<file path="config.mk">
export PLATFORM = asap7
export DESIGN_NAME = mpu_frame_assembler
export DESIGN_NICKNAME = d
export VERILOG_FILES = /design/src/rtl/mpu_frame_assembler.sv
export SDC_FILE = /design/constraint.sdc
export NUM_CORES = 1
export LEC_CHECK = 0
export ABC_CLOCK_PERIOD_IN_PS = 980
export BUFFER_PORTS_ARGS = -buffer_cell BUFx2_ASAP7_75t_R
export CORE_UTILIZATION = 25
export CORNER = WC
export DETAILED_ROUTE_END_ITERATION = 8
export HOLD_SLACK_MARGIN = 8.0
export MAX_ROUTING_LAYER = M5
export PLACE_DENSITY = 0.43
export SYNTH_ARGS = -nofsm -noshare
export SYNTH_HDL_FRONTEND = slang
export SYNTH_SLANG_ARGS = --single-unit
</file>
<file path="constraint.sdc">
# times in ps, capacitances in fF
create_clock -name clk -period 980 [get_ports clk]
set_input_delay 196 -clock clk [delete_from_list [all_inputs] [get_ports clk]]
set_output_delay 196 -clock clk [all_outputs]
set_load 2 [all_outputs]
</file>
<file path="src/rtl/mpu_frame_assembler.sv">
// ----------------------------------------------------------------------------
// mpu_frame_assembler
//
// Turns the byte stream of an MPU-6050 style burst read (ACCEL_XOUT_H ..
// GYRO_ZOUT_L, 14 bytes) into seven signed 16-bit words. Words are assembled
// big-endian into a staging bank. When byte 13 arrives, all seven outputs are
// published in the same edge. A one-cycle DONE state then follows, with
// frame_valid high. A byte that arrives in DONE is already byte 0 of the next
// frame, so back-to-back frames never lose a byte.
//
// A partial frame is discarded, with a one-cycle frame_err pulse, in two
// cases: frame_sync arrives mid-frame, or no byte arrives for GAP_CYCLES
// clocks. Reset discards a partial frame silently.
//
// Optional feature (macro MPU_FRAME_GYRO_OFFSET_EN): gyro bias correction.
// It subtracts gx_off/gy_off/gz_off from the raw gyro words at publish time,
// with the result saturated to 16-bit signed.
//
// Parameters
//   GAP_CYCLES   inter-byte timeout in clk cycles (2 .. 2^20-1)
//
// Ports
//   clk, rst_n            clock, asynchronous active-low reset
//   byte_in[7:0]          received sensor byte
//   byte_valid            one-cycle strobe qualifying byte_in
//   frame_sync            next accepted byte is frame byte 0
//   ax..gz[15:0]          signed words of the last complete frame
//   frame_valid           pulse: word outputs were updated this cycle
//   frame_err             pulse: a partial frame was discarded
//   byte_idx[3:0]         index of the next expected byte (0..13)
//   gx_off..gz_off[15:0]  gyro offsets (only with MPU_FRAME_GYRO_OFFSET_EN)
// ----------------------------------------------------------------------------
module mpu_frame_assembler #(
    parameter int GAP_CYCLES = 50000
) (
    input  logic               clk,
    input  logic               rst_n,
    input  logic [7:0]         byte_in,
    input  logic               byte_valid,
    input  logic               frame_sync,
    output logic signed [15:0] ax,
    output logic signed [15:0] ay,
    output logic signed [15:0] az,
    output logic signed [15:0] temp,
    output logic signed [15:0] gx,
    output logic signed [15:0] gy,
    output logic signed [15:0] gz,
    output logic               frame_valid,
    output logic               frame_err,
    output logic [3:0]         byte_idx
`ifdef MPU_FRAME_GYRO_OFFSET_EN
    ,
    input  logic signed [15:0] gx_off,
    input  logic signed [15:0] gy_off,
    input  logic signed [15:0] gz_off
`endif
);

    localparam int         FRAME_BYTES = 14;
    localparam int         WORDS       = FRAME_BYTES / 2;
    localparam logic [3:0] LAST_IDX    = 4'(FRAME_BYTES - 1);
    // The timer expires on the cycle in which it would reach GAP_CYCLES.
    localparam logic [19:0] GAP_LAST   = 20'(GAP_CYCLES - 1);

    typedef enum logic [1:0] {
        S_IDLE    = 2'd0,
        S_COLLECT = 2'd1,
        S_DONE    = 2'd2
    } state_t;

    state_t             state, state_next;
    logic [3:0]         idx_next;
    logic [19:0]        timer, timer_next;

    logic               accept;     // byte_in is taken this cycle
    logic [3:0]         wr_idx;     // frame position of the accepted byte
    logic               publish;    // byte 13 accepted: load the outputs
    logic               err_pulse;  // partial frame discarded this cycle

    logic [7:0]         shadow;
    logic signed [15:0] staging [WORDS];

    logic signed [15:0] raw_gx, raw_gy, raw_gz;
    logic signed [15:0] gx_pub, gy_pub, gz_pub;

    // ------------------------------------------------------------------------
    // State register
    // ------------------------------------------------------------------------
    // NOTE: registers are updated with non-blocking assignments, so every
    // always_ff block sees pre-edge values regardless of evaluation order.
    always_ff @(posedge clk or negedge rst_n) begin
        if (!rst_n) begin
            state    <= S_IDLE;
            byte_idx <= '0;
            timer    <= '0;
        end else begin
            state    <= state_next;
            byte_idx <= idx_next;
            timer    <= timer_next;
        end
    end

    // ------------------------------------------------------------------------
    // Next-state and control
    // ------------------------------------------------------------------------
    // NOTE: every output of this block gets a default first; a path that
    // leaves one unassigned would infer a latch.
    always_comb begin
        state_next = state;
        idx_next   = byte_idx;
        timer_next = timer;
        accept     = 1'b0;
        wr_idx     = '0;
        publish    = 1'b0;
        err_pulse  = 1'b0;

        unique case (state)
            // DONE behaves like IDLE for the incoming byte. Because it lasts
            // only one cycle, a byte strobed there starts the next frame.
            S_IDLE, S_DONE: begin
                state_next = S_IDLE;
                idx_next   = '0;
                timer_next = '0;
                if (byte_valid) begin
                    accept     = 1'b1;
                    idx_next   = 4'd1;
                    state_next = S_COLLECT;
                end
            end

            S_COLLECT: begin
                if (byte_valid) begin
                    // A byte beats both frame expiry and plain counting.
                    accept     = 1'b1;
                    timer_next = '0;
                    if (frame_sync) begin
                        // Restart: drop the partial frame, byte_in is byte 0.
                        err_pulse = 1'b1;
                        idx_next  = 4'd1;
                    end else if (byte_idx == LAST_IDX) begin
                        wr_idx     = byte_idx;
                        publish    = 1'b1;
                        idx_next   = '0;
                        state_next = S_DONE;
                    end else begin
                        wr_idx   = byte_idx;
                        idx_next = byte_idx + 4'd1;
                    end
                end else if (frame_sync || timer == GAP_LAST) begin
                    err_pulse  = 1'b1;
                    idx_next   = '0;
                    timer_next = '0;
                    state_next = S_IDLE;
                end else begin
                    timer_next = timer + 20'd1;
                end
            end

            default: begin
                state_next = S_IDLE;
                idx_next   = '0;
                timer_next = '0;
            end
        endcase
    end

    // ------------------------------------------------------------------------
    // Publish values. Words 0..5 are already in staging. The last word is
    // still in flight ({shadow, byte_in}), so it bypasses staging. This lets
    // all seven outputs change on the same edge.
    // ------------------------------------------------------------------------
    assign raw_gx = staging[4];
    assign raw_gy = staging[5];
    assign raw_gz = {shadow, byte_in};

`ifdef MPU_FRAME_GYRO_OFFSET_EN
    // 17-bit difference of two 16-bit signed values. When the two top bits
    // disagree, the result has left the 16-bit range, and the sign bit tells
    // which rail to clamp to.
    function automatic logic signed [15:0] sat_sub(
        input logic signed [15:0] a,
        input logic signed [15:0] b
    );
        logic signed [16:0] d;
        d = {a[15], a} - {b[15], b};
        if (d[16] != d[15]) begin
            return d[16] ? 16'sh8000 : 16'sh7FFF;
        end
        return d[15:0];
    endfunction

    assign gx_pub = sat_sub(raw_gx, gx_off);
    assign gy_pub = sat_sub(raw_gy, gy_off);
    assign gz_pub = sat_sub(raw_gz, gz_off);
`else
    assign gx_pub = raw_gx;
    assign gy_pub = raw_gy;
    assign gz_pub = raw_gz;
`endif

    // ------------------------------------------------------------------------
    // Datapath: shadow/staging capture, output words and status pulses
    // ------------------------------------------------------------------------
    always_ff @(posedge clk or negedge rst_n) begin
        if (!rst_n) begin
            shadow <= '0;
            // NOTE: the staging bank is a handful of flops rather than a RAM,
            // so it takes the asynchronous reset like any other register.
            for (int i = 0; i < WORDS; i++) begin
                staging[i] <= '0;
            end
            ax          <= '0;
            ay          <= '0;
            az          <= '0;
            temp        <= '0;
            gx          <= '0;
            gy          <= '0;
            gz          <= '0;
            frame_valid <= 1'b0;
            frame_err   <= 1'b0;
        end else begin
            frame_valid <= publish;
            frame_err   <= err_pulse;

            if (accept) begin
                if (!wr_idx[0]) begin
                    shadow <= byte_in;
                end else begin
                    staging[wr_idx[3:1]] <= {shadow, byte_in};
                end
            end

            if (publish) begin
                ax   <= staging[0];
                ay   <= staging[1];
                az   <= staging[2];
                temp <= staging[3];
                gx   <= gx_pub;
                gy   <= gy_pub;
                gz   <= gz_pub;
            end
        end
    end

endmodule

</file>
After elaboration in Yosys (flattened, before gate mapping)
Cells that the tools add are included.
- output and inout port bits: 118
- bits of input ports: 12
- bits in registers: 260
- word-level logic and storage cells: 72
- bitwise logic cells: 2
- equality and inequality tests: 7
- reduce and logical (&&, ||, !) cells: 8
- add/sub/neg operators: 2
- $lt $le $gt $ge: 2
- muxes and demuxes: 31
- operators with widths (operator ; count):
    $bwmux W112 ; 1
    $mux W20 ; 3
    $demux W16 S3 ; 1
    $mux W4 ; 7
    $add A20 B1 Y20 const B ; 1
    $eq A20 B16 Y1 const B ; 1
    $mux W16 ; 1
    $mux W1 ; 12
    $ne A3 B3 Y1 const B ; 3
    $mux W2 ; 4
    $pmux W4 S2 ; 1
    $add A4 B1 Y4 const B ; 1
    $eq A4 B4 Y1 const B ; 1
    $ge A4 B4 Y1 const B ; 1
    $lt A4 B1 Y1 const B ; 1
    $not A3 Y4 ; 1
    $pmux W2 S2 ; 1
    $reduce_and A2 Y1 ; 2
    $reduce_and A3 Y1 ; 1
    $reduce_or A3 Y1 ; 1
    $eq A2 B1 Y1 const B ; 1
    $eq A2 B2 Y1 const B ; 1
    $logic_not A2 Y1 ; 1
    $reduce_or A2 Y1 ; 1
    other kinds (3) ; 3

Depth between registers and ports, before layout
Gate-level depths: netlist (run 1).
- depth after elaboration: 9
- mapped depth: 8
- gate-level depth less buffers: 4

Worst setup path before layout (run 1)
Ideal clock, no wire load.
- path kind: input port to flip-flop
- from: input port frame_sync
- to: register staging[53] in the netlist's numbering
- arrival time: 443.4 ps
- data required time: 942.9 ps
- path buffers: 2
- setup time: 37.1 ps
- path slack: 499.4 ps
- stages: 6
- cell sequence: NOR2x1 -> AND4x1 -> BUFx3 -> NAND3x1 -> BUFx3 -> AOI21x1
- longest elaborated chain between the ends: 9
- elaborated cells on any way between the ends: 11
- classes of those cells: order compare (2); mux (6); bitwise (1); reduce/logical (2)
- ends and longest elaborated chain (item ; RTL line ; source):
    from (decl) ; 40 ; input logic frame_sync,
    $mux W4 (*) ; 136 ; if (frame_sync) begin
    $mux W4 (*) ; 132 ; if (byte_valid) begin
    $mux W4 (*) ; 117 ; unique case (state)
    $not A3 Y4 (not written as such) ; 229 ; staging[wr_idx[3:1]] <= {shadow, byte_in};
    $ge A4 B4 Y1 (not written as such) / $lt A4 B1 Y1 (equally long branches) ; 229 ;
    $logic_and A1 B1 Y1 (not written as such) ; 229 ;
    $mux W16 (not written as such) ; 229 ;
    $demux W16 S3 ; 229 ;
    $bwmux W112 ; 229 ;
    to (signal, indexed assignment) ; 229 ;
    to (decl) ; 81 ; logic signed [15:0] staging [WORDS];
Every way passes the cells marked *; elsewhere a longest branch is shown, timed or not.
A chain may end at the register's enable or synchronous reset.

Worst setup path in the final report (run 1)
- from: register byte_idx[3]
- to: register gz[0]
- longest elaborated chain between the ends: 5
- ends and longest elaborated chain (item ; RTL line ; source):
    from (decl) ; 50 ; output logic [3:0] byte_idx
    from (signal assigned) ; 98 ; byte_idx <= idx_next;
    $eq A4 B4 Y1 ; 140 ; end else if (byte_idx == LAST_IDX) begin
    $mux W1 ; 140 ;
    $mux W1 ; 136 ;
    $mux W1 ; 132 ;
    $mux W1 ; 117 ;
    to (signal assigned) ; 240 ; gz <= gz_pub;
    to (decl) ; 47 ; output logic signed [15:0] gz,
Every way passes these cells.

==> key figures, run 1 <==
Die
  – Die X: 27.5 um
  – Number of primary I/O pins: 130
  – Die outline height: 27.5 um
  – Starting utilization of the core area: 25.2%
  – Core Footprint: 646 um^2
  – Die area: 756 um^2
  – Total number of placement rows: 94

Routing
  – Total number of vias: 10.5k
  – Starting DRC count in detailed routing: 162
  – Aggregate routed wire length: 3990 um
  – Number of iterations in the first detailed-routing pass: 3
  – Remaining number of nets flagged by the antenna check after routing: 0
  – Post-DR wirelength/cell: 2.52 um
  – # DRC: 0
  – Via density: 6.66

Clock tree
  – Count of instances resized after the clock tree is built: 0
  – TritonCTS clock tree: built
  – Number of buffers inserted for hold repair after clock tree synthesis: 0
  – CTS buffer count: 17
  – Number of clock sinks: 244
  – Post-CTS setup buffer count: 0
  – Maximum count of clock buffers along a single path: 3
  – Worst-path clk slew: 23 ps
  – Clock latency on the worst-skew pair: 125 ps
  – H-tree depth reported by CTS: 1
  – CTS root buffer: BUFx8_ASAP7_75t_R

Layout
  – Layout Cell Area excl Fill: 191 um^2
  – Max reg flops: 64
  – Synth-to-layout area growth: 17.3%
  – Final net count: 1348
  – Fill cell instance count of the final layout: 3079
  – N_diodes: 0
  – Share of the core filled with cells in the final layout: 29.5%
  – Share of layout cells above drive strength 1: 15.9%
  – Biggest regs: staging (64), timer (20)
  – FF/Latch Area: 92.5 um^2
  – Register bank with the most flops: staging
  – Area taken by multi-input logic gates: 57.0 um^2

Setup path
  – Worst setup path start: byte_idx[3]$_DFFE_PN0P_
  – CP Class: register to register
  – CP Capture Type: register
  – Cells traversed along the worst timing path: NOR2x1 -> AND3x4 -> NAND2x2 -> BUFx6f -> AO21x1
  – Critical-path top delay cell: NAND2x2_ASAP7_75t_R
  – Largest stage delay on the critical path: 137 ps
  – Critical path peak fanout: 72
  – Launching point of the worst reg2reg path: byte_idx[3]$_DFFE_PN0P_
  – Signal arrival time at the worst endpoint: 740 ps
  – Critical path data required time: 1071 ps
  – Type of element launching the critical path: register
  – Register-to-register setup slack: 331 ps

Power
  – Switching share of total power: 27.3%
  – Static power due to leakage: 1860 nW
  – VDD IR max: 942 uV
  – Part of the power in combinational logic: 6.8%
  – Cell area power density: 2260 mW/mm^2
  – Switching component of the power: 0.000118 W
  – Internal Dissipation: 0.000311 W
  – Clock power share: 42.9%
  – Flop pwr share: 50.3%

Place
  – Number of input and output port buffers inserted: 129
  – Last weighted congestion value of the routability-driven placer: 0.568
  – DPL Wire Length: 2660 um
  – Post-place instance area: 184 um^2
  – Post-placement worst setup slack: 332 ps

STA
  – Slew Viols, Final: 0
  – Minimum clock period after layout: 649 ps
  – Finish-stage setup viols: 0
  – Max frequency: 1540 MHz
  – Slew margin rel.: 0.742%
  – Setup ws final: 331 ps
  – Tcrit/Tclk final: 66.2%
  – Worst-case hold slack: 82.4 ps
  – Slew @ Worst Pin: 318 ps
  – Setup tns final: 0 ps
  – Worst Skew: 13.2 ps
  – Final Hold Violating Endpoints: 0
  – Setup repair after global routing missed its margin: no

Hold path
  – Start point of the worst hold path: staging[53]$_DFFE_PN0P_
  – Tightest Hold Check Type: register to register

Yosys
  – Post-synthesis instance area: 163 um^2
  – Synth top area cells: DFFASRHQNx1_ASAP7_75t_R 57%, AOI21x1_ASAP7_75t_R 14%, AND3x1_ASAP7_75t_R 12%
  – Synthesized flop and latch total: 244
  – Flip-flop cell with the highest count after synthesis: DFFASRHQNx1_ASAP7_75t_R
  – Count of unique library cells instantiated by Yosys: 35
  – Top cell types by occurrence after synthesis: 244 x DFFASRHQNx1_ASAP7_75t_R, 217 x AND3x1_ASAP7_75t_R, 200 x AOI21x1_ASAP7_75t_R
  – Cell with the most instances after synthesis: DFFASRHQNx1_ASAP7_75t_R
  – Synthesis Warnings: 1
  – Mean instance size in the synthesized netlist: 0.160 um^2
  – Sequential element share of the synthesized area: 56.9%
  – FFs w/ async S/R, synth: 100%
  – Cell type contributing the most total cell area after synthesis: DFFASRHQNx1_ASAP7_75t_R
  – Number of cells produced by synthesis: 1016
  – Portion of synthesized cell area occupied by the leading cell type: 56.9%

Flow run
  – Number of maximum-capacitance constraint violations: 0

GRT
  – Overall track demand over capacity in global routing: 8.17%
  – Largest net degree at the start of global routing: 115
  – Global-route wire length before repair: 6010 um
  – Number of global-route vias before repair: 9592
  – Total overflow reported by the global router: 0

Status
  – Result of the run: finished, final reports clean
[cell families after synthesis]
kind of cell | count (synthesis) | share of synthesized area, %
simple gates | 300 | 16.9
flops | 244 | 56.9
compound gates | 241 | 17.7
buf+inv | 225 | 7.98
xor+xnor | 5 | 0.493
other cells | 1 | 0.0269
[path summary, 6_finish.rpt]
path                                           end  cells past startpoint
max                              gz[0]$_DFFE_PN0P_                      5
min                        staging[53]$_DFFE_PN0P_                      1
max reg2reg                      gz[0]$_DFFE_PN0P_                      5
min reg2reg                staging[53]$_DFFE_PN0P_                      1
max in group asynchronous  staging[57]$_DFFE_PN0P_                      2
min in group asynchronous        ax[8]$_DFFE_PN0P_                      1
[cell usage in the layout, fill, tap and decap left out, types with 5 or more instances in the layout]
| cell type | Yosys | final |
|---|---|---|
| AND2x2_ASAP7_75t_R | 5 | 5 |
| AND3x1_ASAP7_75t_R | 217 | 217 |
| AND4x1_ASAP7_75t_R | 13 | 13 |
| AO21x1_ASAP7_75t_R | 11 | 11 |
| AO31x2_ASAP7_75t_R | 7 | 7 |
| AOI21x1_ASAP7_75t_R | 200 | 200 |
| BUFx16f_ASAP7_75t_R | 0 | 14 |
| BUFx2_ASAP7_75t_R | 56 | 137 |
| BUFx8_ASAP7_75t_R | 0 | 5 |
| DFFASRHQNx1_ASAP7_75t_R | 244 | 244 |
| INVx1_ASAP7_75t_R | 139 | 139 |
| NAND2x1_ASAP7_75t_R | 20 | 20 |
| NOR2x1_ASAP7_75t_R | 7 | 7 |
| OA21x2_ASAP7_75t_R | 10 | 10 |
| OAI21x1_ASAP7_75t_R | 7 | 7 |
| OR2x2_ASAP7_75t_R | 5 | 5 |
| OR3x1_ASAP7_75t_R | 11 | 11 |
| OR4x1_ASAP7_75t_R | 11 | 11 |
| TIEHIx1_ASAP7_75t_R | 1 | 244 |
[power groups by stage]
stage	clock, W	combinational (W)	sequential, W
floorplan	0	0.0000249	0.000215
global placement	0	0.0000294	0.000221
detailed placement	0	0.0000296	0.000221
CTS	0.000189	0.0000297	0.000217
global route	0.000196	0.0000318	0.000217
finish	0.000185	0.0000295	0.000217
[per-layer routing]
metal	track usage [%]	wire [um]	vias to the layer above
M1	-	-	3779
M2	16.0	1750	6291
M3	12.2	1910	373
M4	1.30	193	94
M5	1.30	134	0
M6	-	0	0
M7	-	0	-
[final cells by class]
| cell class | count | share of cell area [%] |
|---|---|---|
| clock inverters | 6 | 0.405 |
| well taps | 236 | 3.61 |
| tie cells | 244 | 5.60 |
| inverters | 142 | 3.28 |
| repair buffers | 141 | 5.61 |
| multi-input cells | 546 | 29.9 |
| flip-flops and latches | 244 | 48.5 |
| clock buffers | 23 | 3.05 |
[metrics by stage]
| stage | cells | power (W) |
|---|---|---|
| final | 1582 | 0.000431 |
| after global routing | 1582 | 0.000445 |
| after CTS | 1582 | 0.000436 |
| after detailed placement | 1553 | 0.000251 |
| after global placement | 1553 | 0.000250 |
| after floorplan | 1259 | 0.000240 |
[critical path: cells and delay by family, from the launching register on]
kind                   cells  cell delay [ps]
and+or+nand+nor            3              300
DFF                        1              130
buffers and inverters      1              100
AOI/OAI and AO/OA          1               52
Power figures use the tool's default switching activity.
==> run 2: changes to the inputs <==
--- a/config.mk
+++ b/config.mk
@@ -5,7 +5,7 @@
 export SDC_FILE = /design/constraint.sdc
 export NUM_CORES = 1
 export LEC_CHECK = 0
-export ABC_CLOCK_PERIOD_IN_PS = 980
+export ABC_CLOCK_PERIOD_IN_PS = 675
 export BUFFER_PORTS_ARGS = -buffer_cell BUFx2_ASAP7_75t_R
 export CORE_UTILIZATION = 25
 export CORNER = WC
==> constraint.sdc (replaced) <==
# times in ps, capacitances in fF
create_clock -name clk -period 675 [get_ports clk]
set_input_delay 135 -clock clk [delete_from_list [all_inputs] [get_ports clk]]
set_output_delay 135 -clock clk [all_outputs]
set_load 2 [all_outputs]
==> run 2 against run 1 <==
Net effect:
- hold slack worse by 47 ps
- critical path depth fell by 2
- largest power group unchanged
- utilization increased by 0.14 points
- flip-flop and latch count is the same
- routed wire length is 0.83% higher
==> key figures, run 2 (synthesis results as in run 1) <==
Power
  – Power Total: 0.000626 W (was 0.000431 W)
  – VDD IR max: 1260 uV (was 942 uV)
  – Static power due to leakage: 1880 nW (was 1860 nW)
  – Cell area power density: 3270 mW/mm^2 (was 2260 mW/mm^2)

Setup path
  – Critical-path top delay cell: DFFASRHQNx1_ASAP7_75t_R (was NAND2x2_ASAP7_75t_R)
  – Type of element launching the critical path: register (unchanged)
  – Critical path peak fanout: 16 (was 72)
  – CP Capture Type: output pin (was register)
  – Combined buffer and inverter count along the critical path: 3 (was 1)
  – Gate family responsible for the most delay along the worst path: buffers and inverters (was simple AND/OR/NAND/NOR gates)
  – Critical path data required time: 540 ps (was 1071 ps)
  – CP Class: register to output pin (was register to register)
  – Signal arrival time at the worst endpoint: 445 ps (was 740 ps)
  – Largest stage delay on the critical path: 145 ps (was 137 ps)
  – R2R cell count: 5 (unchanged)
  – Stages on worst setup path: 3 (was 5)
  – Cell type with the highest occurrence count on the critical path: BUFx2_ASAP7_75t_R
  – Cells traversed along the worst timing path: INVx2 -> BUFx2 -> BUFx2 (was NOR2x1 -> AND3x4 -> NAND2x2 -> BUFx6f -> AO21x1)

Layout
  – Area taken by multi-input logic gates: 57.0 um^2 (unchanged)
  – FF/Latch Area: 92.5 um^2 (unchanged)
  – Commonest cells after routing, fill and taps aside: 244 x DFFASRHQNx1_ASAP7_75t_R, 244 x TIEHIx1_ASAP7_75t_R, 217 x AND3x1_ASAP7_75t_R (unchanged)
  – Fill cell instance count of the final layout: 3102 (was 3079)
  – Synth-to-layout area growth: 17.9% (was 17.3%)
  – Layout Cell Area excl Fill: 192 um^2 (was 191 um^2)
  – Biggest regs: staging (64), timer (20) (unchanged)
  – Max reg flops: 64 (unchanged)
  – Final net count: 1359 (was 1348)
  – Share of layout cells above drive strength 1: 16.6% (was 15.9%)
  – N_diodes: 0 (unchanged)
  – Share of the core filled with cells in the final layout: 29.7% (was 29.5%)
  – Register bank with the most flops: staging (unchanged)

STA
  – Finish-stage setup viols: 0 (unchanged)
  – Worst-case hold slack: 35.1 ps (was 82.4 ps)
  – Final Hold Violating Endpoints: 0 (unchanged)
  – Tcrit/Tclk final: 85.9%
  – Setup repair after global routing missed its margin: no (unchanged)
  – Slew Viols, Final: 0 (unchanged)
  – Slew @ Worst Pin: 279 ps (was 318 ps)
  – Worst Skew: 11.7 ps (was 13.2 ps)
  – Slew margin rel.: 12.9% (was 0.742%)
  – Max frequency: 1720 MHz
  – Minimum clock period after layout: 580 ps
  – Setup tns final: 0 ps (unchanged)

Clock tree
  – H-tree depth reported by CTS: 1 (unchanged)
  – Count of instances resized after the clock tree is built: 0 (unchanged)
  – CTS buffer count: 17 (unchanged)
  – Clock latency on the worst-skew pair: 123 ps (was 125 ps)
  – Maximum count of clock buffers along a single path: 3 (unchanged)
  – Worst-path clk slew: 22 ps (was 23 ps)
  – CTS root buffer: BUFx8_ASAP7_75t_R (unchanged)
  – TritonCTS clock tree: built (unchanged)
  – Number of clock sinks: 244 (unchanged)
  – Post-CTS setup buffer count: 0 (unchanged)
  – Number of buffers inserted for hold repair after clock tree synthesis: 0 (unchanged)

Routing
  – Wire length on M4: 242 um (was 193 um)
  – Via density: 6.63 (was 6.66)
  – Post-route M2 wirelength: 1740 um (was 1750 um)
  – Starting DRC count in detailed routing: 218 (was 162)
  – Total number of vias: 10.6k (was 10.5k)
  – Routed length on M3: 1920 um (was 1910 um)
  – Number of iterations in the first detailed-routing pass: 4 (was 3)
  – Aggregate routed wire length: 4020 um (was 3990 um)
  – Post-DR wirelength/cell: 2.52 um (about the same)
  – # DRC: 0 (unchanged)
  – Remaining number of nets flagged by the antenna check after routing: 0 (unchanged)

GRT
  – Largest net degree at the start of global routing: 78 (was 115)
  – Number of global-route vias before repair: 9695 (was 9592)
  – Global-route wire length before repair: 6020 um (was 6010 um)
  – Total overflow reported by the global router: 0 (unchanged)
  – Overall track demand over capacity in global routing: 8.21% (was 8.17%)

Hold path
  – Tightest Hold Check Type: input port to async pin (was register to register)

Die
  – Die area: 756 um^2 (unchanged)
  – Die X: 27.5 um (unchanged)
  – Core Footprint: 646 um^2 (unchanged)
  – Total number of placement rows: 94 (unchanged)
  – Number of primary I/O pins: 130 (unchanged)
  – Die outline height: 27.5 um (unchanged)
  – Starting utilization of the core area: 25.2% (unchanged)

Place
  – Last weighted congestion value of the routability-driven placer: 0.579 (was 0.568)
  – Post-place instance area: 185 um^2 (was 184 um^2)
  – Number of input and output port buffers inserted: 129 (unchanged)
  – DPL Wire Length: 2710 um (was 2660 um)

Status
  – Result of the run: finished, final reports clean (unchanged)

Flow run
  – Number of maximum-capacitance constraint violations: 0 (unchanged)
-- run 2: stage by stage --
step                      worst slack (ps)  instances
after floorplan                        255       1259
after global placement                 124       1564
after detailed placement               122       1564
after CTS                             86.8       1593
after global routing                  70.4       1593
final                                 95.1       1593
-- run 2: worst paths after layout --
| path | startpoint | end | slack [ps] |
|---|---|---|---|
| worst max-delay path | byte_idx[2]$_DFFE_PN0P_ | byte_idx[2] | 95 |
| worst min-delay path | rst_n | gz[6]$_DFFE_PN0P_ | 35 |
| worst max register to register | byte_idx[2]$_DFFE_PN0P_ | gz[0]$_DFFE_PN0P_ | 153 |
| worst min register to register | staging[50]$_DFFE_PN0P_ | staging[50]$_DFFE_PN0P_ | 82 |
| max in group asynchronous | rst_n | az[5]$_DFFE_PN0P_ | 452 |
| min in group clk | byte_in[7] | shadow[7]$_DFFE_PN0P_ | 54 |
-- run 2: per-layer routing --
metal / up-vias / part of all wire [%] / GRT usage, %
M1: 3801 / - / -
M2: 6230 / 43 / 15.9
M3: 441 / 48 / 12.4
M4: 93 / 6.0 / 1.20
M5: 0 / 2.9 / 1.38
M6: 0 / 0 / -
M7: - / 0 / -
-- run 2: power by group --
part	switching, W	leakage (nW)	internal [W]
registers	0.0000157	700	0.000297
logic	0.0000306	1050	0.0000114
clock network	0.000127	133	0.000142
-- run 2: layout make-up --
type	count	area share, %
Sequential cell	244	48.3
Inverter	142	3.27
Clock buffer	22	2.97
Timing Repair Buffer	152	6.06
Multi-Input combinational cell	546	29.8
Tap cell	236	3.59
Tie cell	244	5.57
Clock inverter	7	0.480
==> run 3: changes to the inputs <==
--- a/config.mk
+++ b/config.mk
@@ -7,12 +7,12 @@
 export LEC_CHECK = 0
 export ABC_CLOCK_PERIOD_IN_PS = 675
 export BUFFER_PORTS_ARGS = -buffer_cell BUFx2_ASAP7_75t_R
-export CORE_UTILIZATION = 25
+export CORE_UTILIZATION = 59
 export CORNER = WC
 export DETAILED_ROUTE_END_ITERATION = 8
 export HOLD_SLACK_MARGIN = 8.0
 export MAX_ROUTING_LAYER = M5
-export PLACE_DENSITY = 0.43
+export PLACE_DENSITY = 0.81
 export SYNTH_ARGS = -nofsm -noshare
 export SYNTH_HDL_FRONTEND = slang
 export SYNTH_SLANG_ARGS = --single-unit
==> run 3 against run 2 <==
Net effect:
- first-iteration DRC count up 66%
- maximum frequency up 8.6%
- final cell count down 6.3%
- clock skew down 0.31 ps
- largest power group unchanged
- routed wire length down 20%
==> key figures, run 3 (synthesis results as in run 1) <==
Status
  – Result of the run: finished, final reports clean (unchanged)

STA
  – Slew margin rel.: 14.0% (was 12.9%)
  – Tcrit/Tclk final: 79.1% (was 85.9%)
  – Finish-stage setup viols: 0 (unchanged)
  – Minimum clock period after layout: 534 ps (was 580 ps)
  – Setup repair after global routing missed its margin: no (unchanged)
  – Worst Skew: 11.4 ps (was 11.7 ps)
  – Slew @ Worst Pin: 275 ps (was 279 ps)
  – Max frequency: 1870 MHz (was 1720 MHz)
  – Setup tns final: 0 ps (unchanged)
  – Slew Viols, Final: 0 (unchanged)
  – Final Hold Violating Endpoints: 0 (unchanged)
  – Worst-case hold slack: 25.2 ps (was 35.1 ps)

Power
  – Clock power share: 42.6% (was 43.0%)
  – Flop pwr share: 50.5% (was 50.1%)
  – Switching component of the power: 0.000156 W (was 0.000174 W)
  – Static power due to leakage: 1870 nW (was 1880 nW)
  – Cell area power density: 3290 mW/mm^2 (was 3270 mW/mm^2)
  – Internal Dissipation: 0.000461 W (was 0.000450 W)
  – Part of the power in combinational logic: 6.9% (about the same)
  – Switching share of total power: 25.2% (was 27.7%)
  – VDD IR max: 2070 uV (was 1260 uV)

Routing
  – Post-route M2 wirelength: 1060 um (was 1740 um)
  – Post-DR wirelength/cell: 2.16 um (was 2.52 um)
  – Via density: 7.17 (was 6.63)
  – Total number of vias: 10.7k (was 10.6k)
  – Routed length on M3: 1660 um (was 1920 um)
  – Number of iterations in the first detailed-routing pass: 4 (unchanged)
  – Starting DRC count in detailed routing: 361 (was 218)
  – Aggregate routed wire length: 3230 um (was 4020 um)
  – Wire length on M4: 406 um (was 242 um)
  – # DRC: 0 (unchanged)
  – Remaining number of nets flagged by the antenna check after routing: 0 (unchanged)

Setup path
  – Register-to-register setup slack: 141 ps (was 153 ps)
  – CP Class: register to register (was register to output pin)
  – CP Capture Type: register (was output pin)
  – Critical path data required time: 782 ps (was 540 ps)
  – Critical path peak fanout: 76 (was 16)
  – Type of element launching the critical path: register (unchanged)
  – Signal arrival time at the worst endpoint: 640 ps (was 445 ps)

Clock tree
  – CTS buffer count: 29 (was 17)
  – H-tree depth reported by CTS: 1 (unchanged)
  – Number of clock sinks: 244 (unchanged)
  – Count of instances resized after the clock tree is built: 0 (unchanged)
  – Number of buffers inserted for hold repair after clock tree synthesis: 0 (unchanged)
  – CTS root buffer: BUFx4_ASAP7_75t_R (was BUFx8_ASAP7_75t_R)
  – Maximum count of clock buffers along a single path: 3 (unchanged)
  – TritonCTS clock tree: built (unchanged)
  – Post-CTS setup buffer count: 0 (unchanged)
  – Worst-path clk slew: 23 ps (was 22 ps)
  – Clock latency on the worst-skew pair: 144 ps (was 123 ps)

Place
  – Post-place instance area: 181 um^2 (was 185 um^2)
  – Number of input and output port buffers inserted: 129 (unchanged)
  – Last weighted congestion value of the routability-driven placer: 0.602 (was 0.579)
  – DPL Wire Length: 2140 um (was 2710 um)

GRT
  – Overall track demand over capacity in global routing: 14.7% (was 8.21%)
  – Total overflow reported by the global router: 0 (unchanged)
  – Global-route wire length before repair: 5140 um (was 6020 um)
  – Number of global-route vias before repair: 9749 (was 9695)
  – Largest net degree at the start of global routing: 93 (was 78)

Layout
  – Register bank with the most flops: staging (unchanged)
  – Fill cell instance count of the final layout: 1402 (was 3102)
  – Biggest regs: staging (64), timer (20) (unchanged)
  – Final net count: 1365 (was 1359)
  – Area taken by multi-input logic gates: 57.0 um^2 (unchanged)
  – Share of the core filled with cells in the final layout: 69.1% (was 29.7%)
  – Commonest cells after routing, fill and taps aside: 244 x DFFASRHQNx1_ASAP7_75t_R, 244 x TIEHIx1_ASAP7_75t_R, 217 x AND3x1_ASAP7_75t_R (unchanged)
  – Layout Cell Area excl Fill: 188 um^2 (was 192 um^2)
  – Max reg flops: 64 (unchanged)
  – Synth-to-layout area growth: 15.8% (was 17.9%)
  – Share of layout cells above drive strength 1: 17.4% (was 16.6%)
  – N_diodes: 0 (unchanged)
  – FF/Latch Area: 92.5 um^2 (unchanged)

Die
  – Starting utilization of the core area: 59.7% (was 25.2%)
  – Total number of placement rows: 61 (was 94)
  – Number of primary I/O pins: 130 (unchanged)
  – Die X: 18.6 um (was 27.5 um)
  – Core Footprint: 272 um^2 (was 646 um^2)
  – Die area: 346 um^2 (was 756 um^2)
  – Die outline height: 18.6 um (was 27.5 um)

Hold path
  – Tightest Hold Check Type: input port to async pin (unchanged)

Flow run
  – Number of maximum-capacitance constraint violations: 0 (unchanged)
-- run 3: power by group through the flow --
stage | clock (W) | combinational (W) | sequential, W
2_1_floorplan | 0 | 0.0000357 | 0.000312
3_3_place_gp | 0 | 0.0000413 | 0.000319
3_5_place_dp | 0 | 0.0000419 | 0.000319
4_1_cts | 0.000265 | 0.0000419 | 0.000312
5_1_grt | 0.000277 | 0.0000454 | 0.000313
6_report | 0.000264 | 0.0000426 | 0.000313
-- run 3: metal layers --
metal / vias up / GRT usage [%] / share of wire, %
M7: - / - / 0
M6: 0 / - / 0
M5: 0 / 2.50 / 3.3
M4: 113 / 2.81 / 13
M3: 829 / 23.6 / 51
M2: 5942 / 26.6 / 33
M1: 3820 / - / -
-- run 3: cell type report --
type                       count  share of cell area [%]
multi-input combinational    546                    30.3
inverter                     142                    3.32
timing repair buffer         146                    5.88
clock buffer                  48                    3.78
sequential                   244                    49.2
tap                          122                    1.89
tie                          244                    5.67
-- run 3: per-stage QoR --
step	std cells	worst slack (ps)	total power, W
3_3_place_gp	1443	146	0.000360
5_1_grt	1492	126	0.000635
4_1_cts	1491	146	0.000619
3_5_place_dp	1443	140	0.000361
2_1_floorplan	1259	255	0.000348
6_report	1492	141	0.000619
-- run 3: critical path: stages, from the launching register on --
cell,delay (ps)
DFFASRHQNx1_ASAP7_75t_R,137
NOR2x1_ASAP7_75t_R,36
AND3x4_ASAP7_75t_R,89
BUFx5_ASAP7_75t_R,121
AND3x1_ASAP7_75t_R,57
AO21x1_ASAP7_75t_R,26
-- run 3: final timing paths --
path	depth (start not counted)	from	end
worst max-delay path	5	byte_idx[3]$_DFFE_PN0P_	gz[4]$_DFFE_PN0P_
worst min-delay path	2	rst_n	gy[11]$_DFFE_PN0P_
worst max register to register	5	byte_idx[3]$_DFFE_PN0P_	gz[4]$_DFFE_PN0P_
worst min register to register	1	staging[52]$_DFFE_PN0P_	staging[52]$_DFFE_PN0P_
max in group asynchronous	3	rst_n	staging[98]$_DFFE_PN0P_
min in group clk	2	byte_in[7]	shadow[7]$_DFFE_PN0P_
